[src/rtl/ram_access_ctrl.sv]
// Request/response front end for the 64x8 single-port RAM. It optionally scrubs
// every location after reset, then serves single-beat writes and 2-edge reads.
//
// state  | meaning
// S_INIT | post-reset scrub, one write per cycle to every address
// S_IDLE | operational; accepts a write or a read when no response is pending
// S_RD   | RAM address registered last edge; capture ram_q at this edge
module ram_access_ctrl #(
  parameter int                 DATA_W   = 8,
  parameter int                 ADDR_W   = 6,
  parameter bit                 INIT_EN  = 1'b1,
  parameter logic [DATA_W-1:0]  INIT_VAL = '0
) (
  input  logic              clk,
  input  logic              rst_n,
  input  logic              req_valid,
  output logic              req_ready,
  input  logic              req_we,
  input  logic [ADDR_W-1:0] req_addr,
  input  logic [DATA_W-1:0] req_wdata,
  output logic              rsp_valid,
  input  logic              rsp_ready,
  output logic [DATA_W-1:0] rsp_rdata,
  output logic              init_done,
  output logic [DATA_W-1:0] ram_data,
  output logic [ADDR_W-1:0] ram_addr,
  output logic              ram_en,
  input  logic [DATA_W-1:0] ram_q
);

  localparam int DEPTH = 2 ** ADDR_W;
  localparam logic [ADDR_W:0] LAST_ADDR = (ADDR_W + 1)'(DEPTH - 1);

  typedef enum logic [1:0] {S_INIT, S_IDLE, S_RD} state_t;
  localparam state_t RST_STATE = INIT_EN ? S_INIT : S_IDLE;

  state_t              state_q, state_d;
  logic [ADDR_W:0]     cnt_q, cnt_d;
  logic [ADDR_W-1:0]   rd_addr_q, rd_addr_d;
  logic                rsp_valid_q, rsp_valid_d;
  logic [DATA_W-1:0]   rsp_rdata_q, rsp_rdata_d;
  logic                init_done_q, init_done_d;
  logic                ram_en_d;

  always_ff @(posedge clk or negedge rst_n) begin
    if (!rst_n) begin
      state_q     <= RST_STATE;
      cnt_q       <= '0;
      rd_addr_q   <= '0;
      rsp_valid_q <= 1'b0;
      rsp_rdata_q <= '0;
      init_done_q <= 1'b0;
    end else begin
      state_q     <= state_d;
      cnt_q       <= cnt_d;
      rd_addr_q   <= rd_addr_d;
      rsp_valid_q <= rsp_valid_d;
      rsp_rdata_q <= rsp_rdata_d;
      init_done_q <= init_done_d;
    end
  end

  assign req_ready = init_done_q && (state_q == S_IDLE) && !rsp_valid_q;

  always_comb begin
    state_d     = state_q;
    cnt_d       = cnt_q;
    rd_addr_d   = rd_addr_q;
    rsp_valid_d = rsp_valid_q;
    rsp_rdata_d = rsp_rdata_q;
    init_done_d = init_done_q;
    ram_en_d    = 1'b0;
    ram_addr    = req_addr;
    ram_data    = req_wdata;

    if (rsp_valid_q && rsp_ready) begin
      rsp_valid_d = 1'b0;
    end

    case (state_q)
      S_INIT: begin
        ram_en_d = 1'b1;
        ram_addr = cnt_q[ADDR_W-1:0];
        ram_data = INIT_VAL;
        cnt_d    = cnt_q + 1'b1;
        if (cnt_q == LAST_ADDR) begin
          state_d     = S_IDLE;
          init_done_d = 1'b1;
        end
      end
      S_IDLE: begin
        // Covers the no-scrub build, where IDLE is entered straight from reset.
        init_done_d = 1'b1;
        if (req_valid && req_ready) begin
          if (req_we) begin
            ram_en_d = 1'b1;
          end else begin
            rd_addr_d = req_addr;
            state_d   = S_RD;
          end
        end
      end
      S_RD: begin
        ram_addr    = rd_addr_q;
        rsp_rdata_d = ram_q;
        rsp_valid_d = 1'b1;
        state_d     = S_IDLE;
      end
      default: begin
        state_d = S_IDLE;
      end
    endcase
  end

  // The reset state is INIT, so the scrub write strobe must be held off while in reset.
  assign ram_en    = ram_en_d & rst_n;
  assign rsp_valid = rsp_valid_q;
  assign rsp_rdata = rsp_rdata_q;
  assign init_done = init_done_q;

endmodule
[config.mk]
export PLATFORM = asap7
export DESIGN_NAME = ram_access_ctrl
export DESIGN_NICKNAME = d
export VERILOG_FILES = /design/src/rtl/ram_access_ctrl.sv
export SDC_FILE = /design/constraint.sdc
export NUM_CORES = 1
export LEC_CHECK = 0
export ABC_CLOCK_PERIOD_IN_PS = 320
export BUFFER_PORTS_ARGS = -buffer_cell BUFx2_ASAP7_75t_R
export CAP_MARGIN = 10
export CORE_UTILIZATION = 52
export CORNER = TC
export CTS_BUF_LIST = BUFx8_ASAP7_75t_R
export CTS_CLUSTER_DIAMETER = 5
export CTS_CLUSTER_SIZE = 24
export DETAILED_ROUTE_END_ITERATION = 8
export GPL_TIMING_DRIVEN = 1
export PLACE_DENSITY = 0.94
export SYNTH_ARGS = -nofsm -noshare
export SYNTH_HDL_FRONTEND = slang
export SYNTH_SLANG_ARGS = --single-unit
[constraint.sdc]
# times in ps, capacitances in fF
create_clock -name clk -period 320 [get_ports clk]
set_input_delay 16 -clock clk [delete_from_list [all_inputs] [get_ports clk]]
set_output_delay 16 -clock clk [all_outputs]
set_load 5 [all_outputs]
* Word level (Yosys, flattened, before mapping) *
Cells that the tools add are included.

cells by class
  $add $sub $neg = 1
  equal/unequal tests = 6
  mux-type cells = 13
  bitwise logic cells = 2
  reductions and logical operators = 11

operators by type and width
  operator                                                count
  case mux 6 bit (2 select lines)                         1
  2-to-1 mux 8 bit                                        1
  adder 7 x 1 -> 7 bit (second input constant)            1
  equality test 7 x 6 -> 1 bit (second input constant)    1
  2-to-1 mux 2 bit                                        3
  AND reduction 3 bit                                     2
  2-to-1 mux 1 bit                                        5
  logical AND 1 bit                                       4
  inequality test 2 bit (second input constant)           2
  case mux 1 bit (2 select lines)                         2
  case mux 2 bit (2 select lines)                         1
  nonzero test 2 bit                                      2
  equality test 2 x 1 -> 1 bit (second input constant)    1
  equality test 2 bit (second input constant)             1
  zero test 2 bit                                         1
  inequality test 2 x 1 -> 1 bit (second input constant)  1
  AND reduction 2 bit                                     1
  AND 1 bit                                               1
  zero test 1 bit                                         1
  inverter 1 bit                                          1

storage, ports and cells
  bits in registers = 25
  input port bits = 27
  output and inout bits = 26
  word-level logic and storage cells = 39

* Longest topological paths before layout *
Gate-level depths: netlist of the first run.

  depth after elaboration = 7
  gate-level depth with buffers = 6
  gate-level depth less buffers = 4

* Least setup slack after synthesis of the first run *
OpenSTA, ideal clock, no wires.

  kind = register to output
  start = reg init_done_q, in the netlist init_done
  end = out ram_en
  data arrival time = 216.7 ps
  required time = 304.0 ps
  path slack = 87.3 ps
  cell stages (with the launch flop) = 5
  path through = DFFASRHQNx1 INVx1 AND4x1 AO32x1 AND2x2

between the ends
  longest elaborated chain between the ends = 6

ends and longest elaborated chain
  item                             RTL line  text
  start: declaration               42        logic init_done_q, init_done_d;
  start signal: assignment         59        init_done_q <= init_done_d;
  logical AND 1 bit (2 in series)  63        assign req_ready = init_done_q && (state_q == S_IDLE) && !rsp_valid_q;
  net req_ready                    17        output logic req_ready,
  logical AND 1 bit                94        if (req_valid && req_ready) begin
  2-to-1 mux 1 bit                 94
  case mux 1 bit (2 select lines)  80        case (state_q)
  AND 1 bit                        116       assign ram_en = ram_en_d & rst_n;
  end: declaration                 27        output logic ram_en,

The timed path passes the listed nets, and every way through them passes these cells.

* Final worst setup path of the first run *
  start = reg state_q[0]
  end = out ram_en

between the ends
  longest elaborated chain between the ends = 7
  elaborated cells between the ends (all ways) = 8
  classes of those cells = eq/ne: 1; mux: 2; bitwise: 1; reduce/logical: 4

ends and longest elaborated chain
  item                                 RTL line  text
  start: declaration                   37        state_t state_q, state_d;
  start signal: assignment             54        state_q <= state_d;
  equality test 2 x 1 -> 1 bit         63, 80
  logical AND 1 bit (2 in series)      63
  logical AND 1 bit                    94
  2-to-1 mux 1 bit                     94
  case mux 1 bit (2 select lines) (*)  80
  AND 1 bit (*)                        116

Every way passes the cells marked *; elsewhere a longest branch is shown, timed or not.

==> impl_metrics.env, run 1 <==
export IMPL_status="finished, final reports clean"
export IMPL_synth_area_leaders="DFFASRHQNx1_ASAP7_75t_R, AO21x1_ASAP7_75t_R, AND2x2_ASAP7_75t_R, INVx1_ASAP7_75t_R, AND3x1_ASAP7_75t_R"
export IMPL_worst_ep_arrival_time_ps=296
export IMPL_synth_avg_cell_area_um2=0.142
export IMPL_n_antenna_cell=0
export IMPL_cp_num_buf_inv=2
export IMPL_route_final_wire_length_um=385
export IMPL_clock_skew_final_ps=1.87
export IMPL_fmaxAchievable_ghz=3.21
export IMPL_synth_yosys_seq_area_share_pct=50.0
export IMPL_detail_route_drc_violations=0
export IMPL_wl_per_cell_um=1.49
export IMPL_synth_area_um2=19.0
export IMPL_yosys_area_share_xor_xnor_pct=4.23
export IMPL_timing_setup_critical_path_class="reg -> out"
export IMPL_synth_adder_area_share_pct=0
export IMPL_critical_path_required_ps=304
export IMPL_fin_crit_ps=312
export IMPL_cts_max_path_buffers=2
export IMPL_synthCells=134
export IMPL_placement_rows=22
export IMPL_post_cts_setup_buffer_count=0
export IMPL_avgViaCountPerCell=5.69
export IMPL_tritoncts_buffer_count=3
export IMPL_ioPinCount=53
export IMPL_synth_comb_area_leader="simple AND/OR/NAND/NOR gates"
export IMPL_fp_coreArea_um2=35.6
export IMPL_placement_cell_area_um2=24.8
export IMPL_slew_headroom_pct=65.4
export IMPL_numPlacedInstances=251
export IMPL_basic_gate_share_of_the_synthesized_area_counting_and_or_nand_and_nor_cells_pct=21.1
export IMPL_synth_compound_area_share_pct=16.9
export IMPL_cp_slowest_cell="DFFASRHQNx1_ASAP7_75t_R"
export IMPL_number_of_unique_standard_cell_types_used_by_synthesis=23
export IMPL_m4_wirelength_um=52
export IMPL_rsz0062_at_grt="no"
export IMPL_design_area_um2=25.6
export IMPL_layout_nets=242
export IMPL_chipWidth_um=8.04
export IMPL_cts_num_sinks=25
export IMPL_critical_path_peak_fanout=12
export IMPL_grt_start_max_net_pins=27
export IMPL_slew_viol_final=0
export IMPL_critical_path_max_stage_delay_ps=89
export IMPL_vdd_ir_drop_max_uv=6210
export IMPL_critical_path_cell_chain="INVx1 > AND4x1 > AO32x1 > AND2x2 > BUFx2"
export IMPL_ys_seq_elements=25
export IMPL_most_common_layout_cells="BUFx2_ASAP7_75t_R, DFFASRHQNx1_ASAP7_75t_R, TIEHIx1_ASAP7_75t_R"
export IMPL_hold_violations=0
export IMPL_holdCritPathClass="in -> async"
export IMPL_cts_htree_levels=1
export IMPL_worst_slew_pin_slew_ps=111
export IMPL_report_final_setup_viol=0
export IMPL_path_clk_slew_ps=17
export IMPL_grt_use_total_pct=7.71
export IMPL_synth_top_cell_by_area="DFFASRHQNx1_ASAP7_75t_R"
export IMPL_clock_insertion_delay_at_the_later_pin_of_the_skew_report_ps=45
export IMPL_power_density_mw_per_mm2=21900
export IMPL_number_of_violations_of_the_max_capacitance_limit=0
export IMPL_drtAntennaViolNets=0
export IMPL_via_count=1467
export IMPL_fin_tns_setup_ps=0
export IMPL_drt_iter0_markers=26
export IMPL_critical_path_endpoint_type="output pin"
export IMPL_non_filler_instance_count_after_layout=258
export IMPL_critical_path_top_delay_family="flip-flops"
export IMPL_mostFrequentLayoutCell="BUFx2_ASAP7_75t_R"
export IMPL_cts_resized=0
export IMPL_drt_pass1_iter_count=4
export IMPL_cellLeakagePower_nw=17.3
export IMPL_post_route_period_util_pct=97.4
export IMPL_place_congestion=0.501
export IMPL_chipHeight_um=8.04
export IMPL_synth_warning_count=1
export IMPL_initial_core_util_pct=53.3
export IMPL_startpoint_type="register"
export IMPL_routedLengthm2_um=133
export IMPL_first_pass_grt_wire_length_um=653
export IMPL_dpl_hpwl_um=309
export IMPL_fin_util_pct=72.0
export IMPL_cts_tree="built"
export IMPL_vias_in_the_first_global_route=1451
export IMPL_syn_to_final_growth_pct=35.1
export IMPL_final_layout_size_suffix_gt1_share_pct=44.9
export IMPL_post_synth_top_area_fraction_pct=50.0
export IMPL_globalRouteOverflowTotal=0
export IMPL_wl_m3_um=180
export IMPL_io_buffers=52
export IMPL_cts_hold_buffers=3
export IMPL_root_buffer="BUFx8_ASAP7_75t_R"
export IMPL_power_total_mw=0.562
export IMPL_floorplan_die_area_um2=64.6
==> flip-flops by register name, indices dropped and copies added (netlist names) <==
register / cells
rsp_rdata: 8
init_done: 1
cnt_q: 7
state_q: 2
rsp_valid: 1
rd_addr_q: 6
==> power breakdown <==
part / switching, mW / total (mW) / internal (mW) / leakage, nW
Clock: 0.0270 / 0.0596 / 0.0326 / 0.742
Combinational: 0.176 / 0.318 / 0.141 / 12.2
Sequential: 0.0313 / 0.184 / 0.153 / 4.37
Total: 0.235 / 0.562 / 0.327 / 17.3
==> worst reg2reg max path, delay by kind of cell (launching register included) <==
kind                      cells  stage delay (ps)
buffers and inverters         1               39
xor gates and xnor gates      1               33
and+or+nand+nor               3               95
DFF                           1               64
==> worst paths after layout <==
check | start | to | slack (ps) | cells past startpoint
setup reg to reg | state_q[1] | cnt_q[3] | 73 | 5
min in group clk | req_we | state_q[1] | 3 | 2
hold / removal | rst_n | rsp_rdata[7] | 2 | 2
setup / recovery | state_q[0] | ram_en | 8 | 5
hold reg to reg | init_done | init_done | 59 | 1
max in group asynchronous | rst_n | cnt_q[3] | 292 | 2
==> logic make-up (layout without fill, tap and decap cells) <==
| kind of cell | count (synthesis) | in the layout |
|---|---|---|
| AND/OR/NAND/NOR | 44 | 44 |
| AO/OA/AOI/OAI | 32 | 32 |
| buffers and inverters | 27 | 83 |
| XOR/XNOR | 5 | 5 |
| flip-flops | 25 | 25 |
| other | 1 | 25 |
==> Yosys cell counts <==
library cell,count
AO21x1_ASAP7_75t_R,15
NOR2x2_ASAP7_75t_R,1
OR5x2_ASAP7_75t_R,1
OA211x2_ASAP7_75t_R,6
OA21x2_ASAP7_75t_R,6
INVx1_ASAP7_75t_R,20
BUFx6f_ASAP7_75t_R,1
NAND2x1_ASAP7_75t_R,8
AND2x2_ASAP7_75t_R,13
BUFx2_ASAP7_75t_R,5
INVx2_ASAP7_75t_R,1
XOR2x2_ASAP7_75t_R,3
AOI21x1_ASAP7_75t_R,1
AND3x1_ASAP7_75t_R,8
OAI21x1_ASAP7_75t_R,3
AO32x1_ASAP7_75t_R,1
OR3x1_ASAP7_75t_R,8
XNOR2x2_ASAP7_75t_R,2
TIEHIx1_ASAP7_75t_R,1
DFFASRHQNx1_ASAP7_75t_R,25
OR4x1_ASAP7_75t_R,2
AND4x1_ASAP7_75t_R,1
OR2x2_ASAP7_75t_R,2
==> final cells by class <==
type,count,area (µm²)
Fill cell,195,9.97
Inverter,21,0.933
Clock inverter,1,0.0437
Tie cell,25,1.09
Sequential cell,25,9.48
Timing Repair Buffer,58,4.27
Tap cell,44,1.28
Multi-Input combinational cell,81,8.00
Clock buffer,3,0.525
==> through the flow <==
stage	hold WS [ps]	setup slack, ps
finish	2.07	8.43
global route	3.21	0.861
CTS	2.90	10.7
detailed placement	29.7	62.0
global placement	29.5	66.1
floorplan	-5.16	87.3
==> routing by layer <==
metal	global-route usage (%)	up-vias	part of all wire (%)
M1	-	573	-
M2	17.0	758	35
M3	15.1	114	47
M4	2.96	22	14
M5	2.97	0	4.7
M6	0	0	0
M7	0	-	0
No activity file was read; power rests on OpenSTA's default activity.
==> run 2: changes to the inputs <==
--- a/config.mk
+++ b/config.mk
@@ -8,6 +8,7 @@
 export ABC_CLOCK_PERIOD_IN_PS = 320
 export BUFFER_PORTS_ARGS = -buffer_cell BUFx2_ASAP7_75t_R
 export CAP_MARGIN = 10
+export CORE_MARGIN = 2
 export CORE_UTILIZATION = 52
 export CORNER = TC
 export CTS_BUF_LIST = BUFx8_ASAP7_75t_R
==> constraint.sdc (replaced) <==
# times in ps, capacitances in fF
create_clock -name clk -period 320 [get_ports clk]
set_input_delay 32 -clock clk [delete_from_list [all_inputs] [get_ports clk]]
set_output_delay 32 -clock clk [all_outputs]
set_load 5 [all_outputs]
==> impl_metrics.env, run 2 (synthesis results as in run 1) <==
export IMPL_ioPinCount=53
export IMPL_floorplan_die_area_um2=101
export IMPL_drt_iter0_markers=36
export IMPL_critical_path_top_delay_family="buffers and inverters"
export IMPL_most_common_layout_cells="BUFx2_ASAP7_75t_R, DFFASRHQNx1_ASAP7_75t_R, TIEHIx1_ASAP7_75t_R"
export IMPL_chipWidth_um=10.0
export IMPL_worst_ep_arrival_time_ps=256
export IMPL_largest_reg_flops=8
export IMPL_slew_viol_final=0
export IMPL_numPlacedInstances=251
export IMPL_critical_path_max_stage_delay_ps=62
export IMPL_path_clk_slew_ps=17
export IMPL_power_total_mw=0.579
export IMPL_critical_path_cell_chain="BUFx6f > INVx1 > AND4x1 > AO32x1 > AND2x2 > BUFx2"
export IMPL_wl_m3_um=210
export IMPL_power_frac_seq_pct=31.1
export IMPL_via_count=1550
export IMPL_first_pass_grt_wire_length_um=705
export IMPL_clock_skew_final_ps=1.97
export IMPL_clockPowerShare_pct=10.4
export IMPL_final_layout_size_suffix_gt1_share_pct=46.1
export IMPL_cp_num_buf_inv=3
export IMPL_status="finished, final reports clean"
export IMPL_globalRouteOverflowTotal=0
export IMPL_place_congestion=0.519
export IMPL_mostFrequentLayoutCell="BUFx2_ASAP7_75t_R"
export IMPL_syn_to_final_growth_pct=37.9
export IMPL_cts_htree_levels=1
export IMPL_initial_core_util_pct=56.3
export IMPL_root_buffer="BUFx8_ASAP7_75t_R"
export IMPL_non_filler_instance_count_after_layout=261
export IMPL_fmaxAchievable_ghz=3.48
export IMPL_startpoint_type="register"
export IMPL_layout_nets=247
export IMPL_grt_use_total_pct=5.46
export IMPL_worst_slew_pin_slew_ps=114
export IMPL_m4_wirelength_um=56
export IMPL_multiInputGateArea_um2=8.00
export IMPL_holdCritPathClass="in -> async"
export IMPL_cp_slowest_cell="DFFASRHQNx1_ASAP7_75t_R"
export IMPL_fin_util_pct=77.7
export IMPL_critical_path_required_ps=288
export IMPL_post_route_period_util_pct=89.9
export IMPL_routedLengthm2_um=142
export IMPL_final_hold_worst_slack_ps=0.268
export IMPL_vias_in_the_first_global_route=1456
export IMPL_cellLeakagePower_nw=18.4
export IMPL_cts_max_path_buffers=2
export IMPL_seq_area_um2=9.48
export IMPL_report_final_setup_viol=0
export IMPL_n_antenna_cell=0
export IMPL_place_worst_setup_slack_ps=55.7
export IMPL_critical_path_endpoint_type="output pin"
export IMPL_drt_pass1_iter_count=3
export IMPL_detail_route_drc_violations=0
export IMPL_placement_rows=21
export IMPL_slew_headroom_pct=64.5
export IMPL_switching_share_of_total_power_pct=41.3
export IMPL_timing_final_ws_setup_ps=32.3
export IMPL_io_buffers=52
export IMPL_fin_tns_setup_ps=0
export IMPL_pwr_share_comb_pct=58.5
export IMPL_grt_start_max_net_pins=27
export IMPL_tritoncts_buffer_count=3
export IMPL_number_of_violations_of_the_max_capacitance_limit=0
export IMPL_cts_num_sinks=25
export IMPL_critical_path_peak_fanout=12
export IMPL_vdd_ir_drop_max_uv=6250
export IMPL_clock_insertion_delay_at_the_later_pin_of_the_skew_report_ps=46
export IMPL_drtAntennaViolNets=0
export IMPL_avgViaCountPerCell=5.94
export IMPL_design_area_um2=26.2
export IMPL_nFillCells=161
export IMPL_rsz0062_at_grt="no"
export IMPL_hold_violations=0
export IMPL_netSwitchingPower_mw=0.239
export IMPL_placement_cell_area_um2=25.0
export IMPL_cts_resized=0
export IMPL_chipHeight_um=10.0
export IMPL_dpl_hpwl_um=362
export IMPL_fp_coreArea_um2=33.7
export IMPL_route_final_wire_length_um=452
export IMPL_fin_crit_ps=288
export IMPL_internal_power_mw=0.339
export IMPL_timing_setup_critical_path_class="reg -> out"
export IMPL_wl_per_cell_um=1.73
export IMPL_cts_tree="built"
export IMPL_power_density_mw_per_mm2=22100
[run 2: cell count changes in the layout (fill, tap and decap cells not counted), sizes merged]
cell | before | now
BUF | 61 | 66
[run 2: final timing paths]
path	to	depth (start not counted)	slack, ps	start
worst max-delay path	ram_en	6	32	state_q[0]
min in group clk	rsp_valid	3	11	rsp_ready
worst max register to register	rd_addr_q[1]	5	60	state_q[0]
max in group asynchronous	rd_addr_q[2]	1	291	rst_n
worst min-delay path	rsp_rdata[4]	1	0.3	rst_n
worst min register to register	init_done	1	59	init_done
[run 2: worst register-to-register path: stages, from the launching register on]
cell                     delay, ps
DFFASRHQNx1_ASAP7_75t_R         62
BUFx6f_ASAP7_75t_R              27
BUFx3_ASAP7_75t_R               23
OR5x2_ASAP7_75t_R               72
NOR2x2_ASAP7_75t_R              30
OA21x2_ASAP7_75t_R              29
[run 2: final cells by class]
| class | count | area share (%) |
|---|---|---|
| Clock inverter | 1 | 0.167 |
| Tap cell | 42 | 4.68 |
| Sequential cell | 25 | 36.2 |
| Clock buffer | 3 | 2.01 |
| Tie cell | 25 | 4.18 |
| Inverter | 21 | 3.57 |
| Multi-Input combinational cell | 81 | 30.6 |
| Timing Repair Buffer | 63 | 18.6 |
[run 2: timing repair]
action	CTS	global route
hold endpoints to repair	1	0
setup buffers	0	5
setup endpoints to repair	0	11
hold buffers	1	0
[run 2: power by group through the flow]
| stage | clock, mW | sequential, mW | combinational (mW) |
|---|---|---|---|
| 4_1_cts | 0.0603 | 0.189 | 0.320 |
| 3_5_place_dp | 0 | 0.191 | 0.319 |
| 5_1_grt | 0.0631 | 0.182 | 0.353 |
| 6_report | 0.0599 | 0.180 | 0.338 |
| 3_3_place_gp | 0 | 0.190 | 0.316 |
| 2_1_floorplan | 0 | 0.179 | 0.251 |
[run 2: layer usage]
layer	GRT usage [%]	up-vias	share of wire (%)
M7	0	-	0
M6	0	0	0
M5	3.08	0	9.5
M4	2.75	40	12
M3	10.6	119	46
M2	10.4	808	31
M1	-	583	-
==> run 3: changes to the inputs <==
--- a/config.mk
+++ b/config.mk
@@ -8,8 +8,10 @@
 export ABC_CLOCK_PERIOD_IN_PS = 320
 export BUFFER_PORTS_ARGS = -buffer_cell BUFx2_ASAP7_75t_R
 export CAP_MARGIN = 10
+export CELL_PAD_IN_SITES_DETAIL_PLACEMENT = 0
+export CELL_PAD_IN_SITES_GLOBAL_PLACEMENT = 1
 export CORE_MARGIN = 2
-export CORE_UTILIZATION = 52
+export CORE_UTILIZATION = 40
 export CORNER = TC
 export CTS_BUF_LIST = BUFx8_ASAP7_75t_R
 export CTS_CLUSTER_DIAMETER = 5
==> impl_metrics.env, run 3 (synthesis results as in run 1) <==
export IMPL_status="finished, violations left"
export IMPL_failed_checks="negative hold slack"
export IMPL_cellLeakagePower_nw=17.1
export IMPL_post_cts_setup_buffer_count=0
export IMPL_cts_max_path_buffers=2
export IMPL_slew_headroom_pct=63.6
export IMPL_grt_use_total_pct=4.64
export IMPL_r2r_start="state_q[1]"
export IMPL_floorplan_die_area_um2=119
export IMPL_vdd_ir_drop_max_uv=3570
export IMPL_ff2ff_path_depth=4
export IMPL_most_common_layout_cells="BUFx2_ASAP7_75t_R, DFFASRHQNx1_ASAP7_75t_R, TIEHIx1_ASAP7_75t_R"
export IMPL_critical_path_endpoint_type="output pin"
export IMPL_r2r_setup_slack_ps=48
export IMPL_drt_pass1_iter_count=2
export IMPL_holdCritPathClass="in -> async"
export IMPL_timing_setup_critical_path_class="reg -> out"
export IMPL_final_hold_worst_slack_ps=-1.27
export IMPL_final_layout_size_suffix_gt1_share_pct=45.0
export IMPL_fin_crit_ps=307
export IMPL_via_count=1444
export IMPL_wl_per_cell_um=1.73
export IMPL_io_buffers=52
export IMPL_m4_wirelength_um=45
export IMPL_hold_violations=1
export IMPL_detail_route_drc_violations=0
export IMPL_slew_viol_final=0
export IMPL_largest_reg_flops=8
export IMPL_fin_tns_setup_ps=0
export IMPL_cp_slowest_cell="DFFASRHQNx1_ASAP7_75t_R"
export IMPL_placement_rows=24
export IMPL_fmaxAchievable_ghz=3.26
export IMPL_nFillCells=284
export IMPL_ioPinCount=53
export IMPL_grt_start_max_net_pins=27
export IMPL_place_congestion=0.535
export IMPL_critical_path_required_ps=288
export IMPL_mostFrequentLayoutCell="BUFx2_ASAP7_75t_R"
export IMPL_number_of_violations_of_the_max_capacitance_limit=0
export IMPL_worst_r2r_endpoint="rd_addr_q[5]"
export IMPL_avgViaCountPerCell=5.58
export IMPL_tritoncts_buffer_count=3
export IMPL_routedLengthm2_um=175
export IMPL_root_buffer="BUFx8_ASAP7_75t_R"
export IMPL_fp_coreArea_um2=44.1
export IMPL_drtAntennaViolNets=0
export IMPL_report_final_setup_viol=0
export IMPL_multiInputGateArea_um2=8.00
export IMPL_chipHeight_um=10.9
export IMPL_numPlacedInstances=254
export IMPL_route_final_wire_length_um=447
export IMPL_worst_ep_arrival_time_ps=275
export IMPL_non_filler_instance_count_after_layout=259
export IMPL_wl_m3_um=192
export IMPL_dpl_hpwl_um=370
export IMPL_critical_path_peak_fanout=9
export IMPL_cts_num_sinks=25
export IMPL_initial_core_util_pct=43.0
export IMPL_power_density_mw_per_mm2=21900
export IMPL_critical_path_cell_chain="BUFx3 > NAND2x1 > OA211x2 > AO21x1 > BUFx2"
export IMPL_layout_nets=239
export IMPL_cts_htree_levels=1
export IMPL_rsz0062_at_grt="no"
export IMPL_seq_area_um2=9.48
export IMPL_worst_slew_pin_slew_ps=117
export IMPL_vias_in_the_first_global_route=1449
export IMPL_first_pass_grt_wire_length_um=715
export IMPL_clock_insertion_delay_at_the_later_pin_of_the_skew_report_ps=46
export IMPL_clock_skew_final_ps=2.09
export IMPL_cts_tree="built"
export IMPL_fin_util_pct=57.9
export IMPL_drt_iter0_markers=32
export IMPL_chipWidth_um=10.9
export IMPL_critical_path_max_stage_delay_ps=88
export IMPL_startpoint_type="register"
export IMPL_n_antenna_cell=0
export IMPL_syn_to_final_growth_pct=34.7
export IMPL_globalRouteOverflowTotal=0
export IMPL_path_clk_slew_ps=17
export IMPL_post_route_period_util_pct=96.0
-- run 3: final cells by class --
cell class / count / share of cell area (%)
multi-input cells: 81 / 31.3
flip-flops and latches: 25 / 37.1
repair buffers: 55 / 15.8
clock buffers: 3 / 2.05
tie cells: 25 / 4.28
well taps: 48 / 5.48
clock inverters: 1 / 0.228
inverters: 21 / 3.71
-- run 3: worst max-delay path by stage --
stage                          start           end  depth (start not counted)
after floorplan            init_done        ram_en                          4
after global placement    state_q[1]  rd_addr_q[1]                          4
after detailed placement  state_q[1]  rd_addr_q[5]                          4
after CTS                 state_q[0]        ram_en                          5
after global routing      state_q[1]   ram_addr[1]                          5
final                     state_q[1]   ram_addr[2]                          5
-- run 3: worst max-delay path: cells and delay by family (launching register included) --
family / cells / cell delay (ps)
AO/OA/AOI/OAI: 2 / 60
AND/OR/NAND/NOR: 1 / 12
buffers and inverters: 2 / 68
flip-flops: 1 / 88
-- run 3: power breakdown --
part           switching [mW]  internal (mW)
logic                   0.176          0.139
registers              0.0311          0.153
clock network          0.0285         0.0329
total                   0.235          0.325
-- run 3: metal layers --
metal	global-route usage [%]	up-vias	part of all wire, %
M5	2.39	0	7.4
M4	2.09	28	10
M3	8.04	102	43
M1	-	567	-
M6	0	0	0
M2	10.3	747	39
M7	0	-	0
-- run 3: through the flow --
stage                     setup WS, ps  hold slack, ps  power (mW)  instance area (µm²)
final                             12.8           -1.27       0.560                 25.5
after global routing              4.15            1.54       0.581                 25.5
after CTS                         6.12            2.81       0.564                 25.5
after detailed placement          51.5            46.1       0.503                 24.9
after global placement            54.2            45.7       0.500                 24.9
after floorplan                   71.3            10.8       0.430                 20.0
-- run 3: timing repair --
action / 4_1_cts / 5_1_grt
endpoints found under the hold margin: 1 / 0
hold buffers: 1 / 0
setup endpoints to repair: 0 / 1
gates resized for setup: 0 / 1
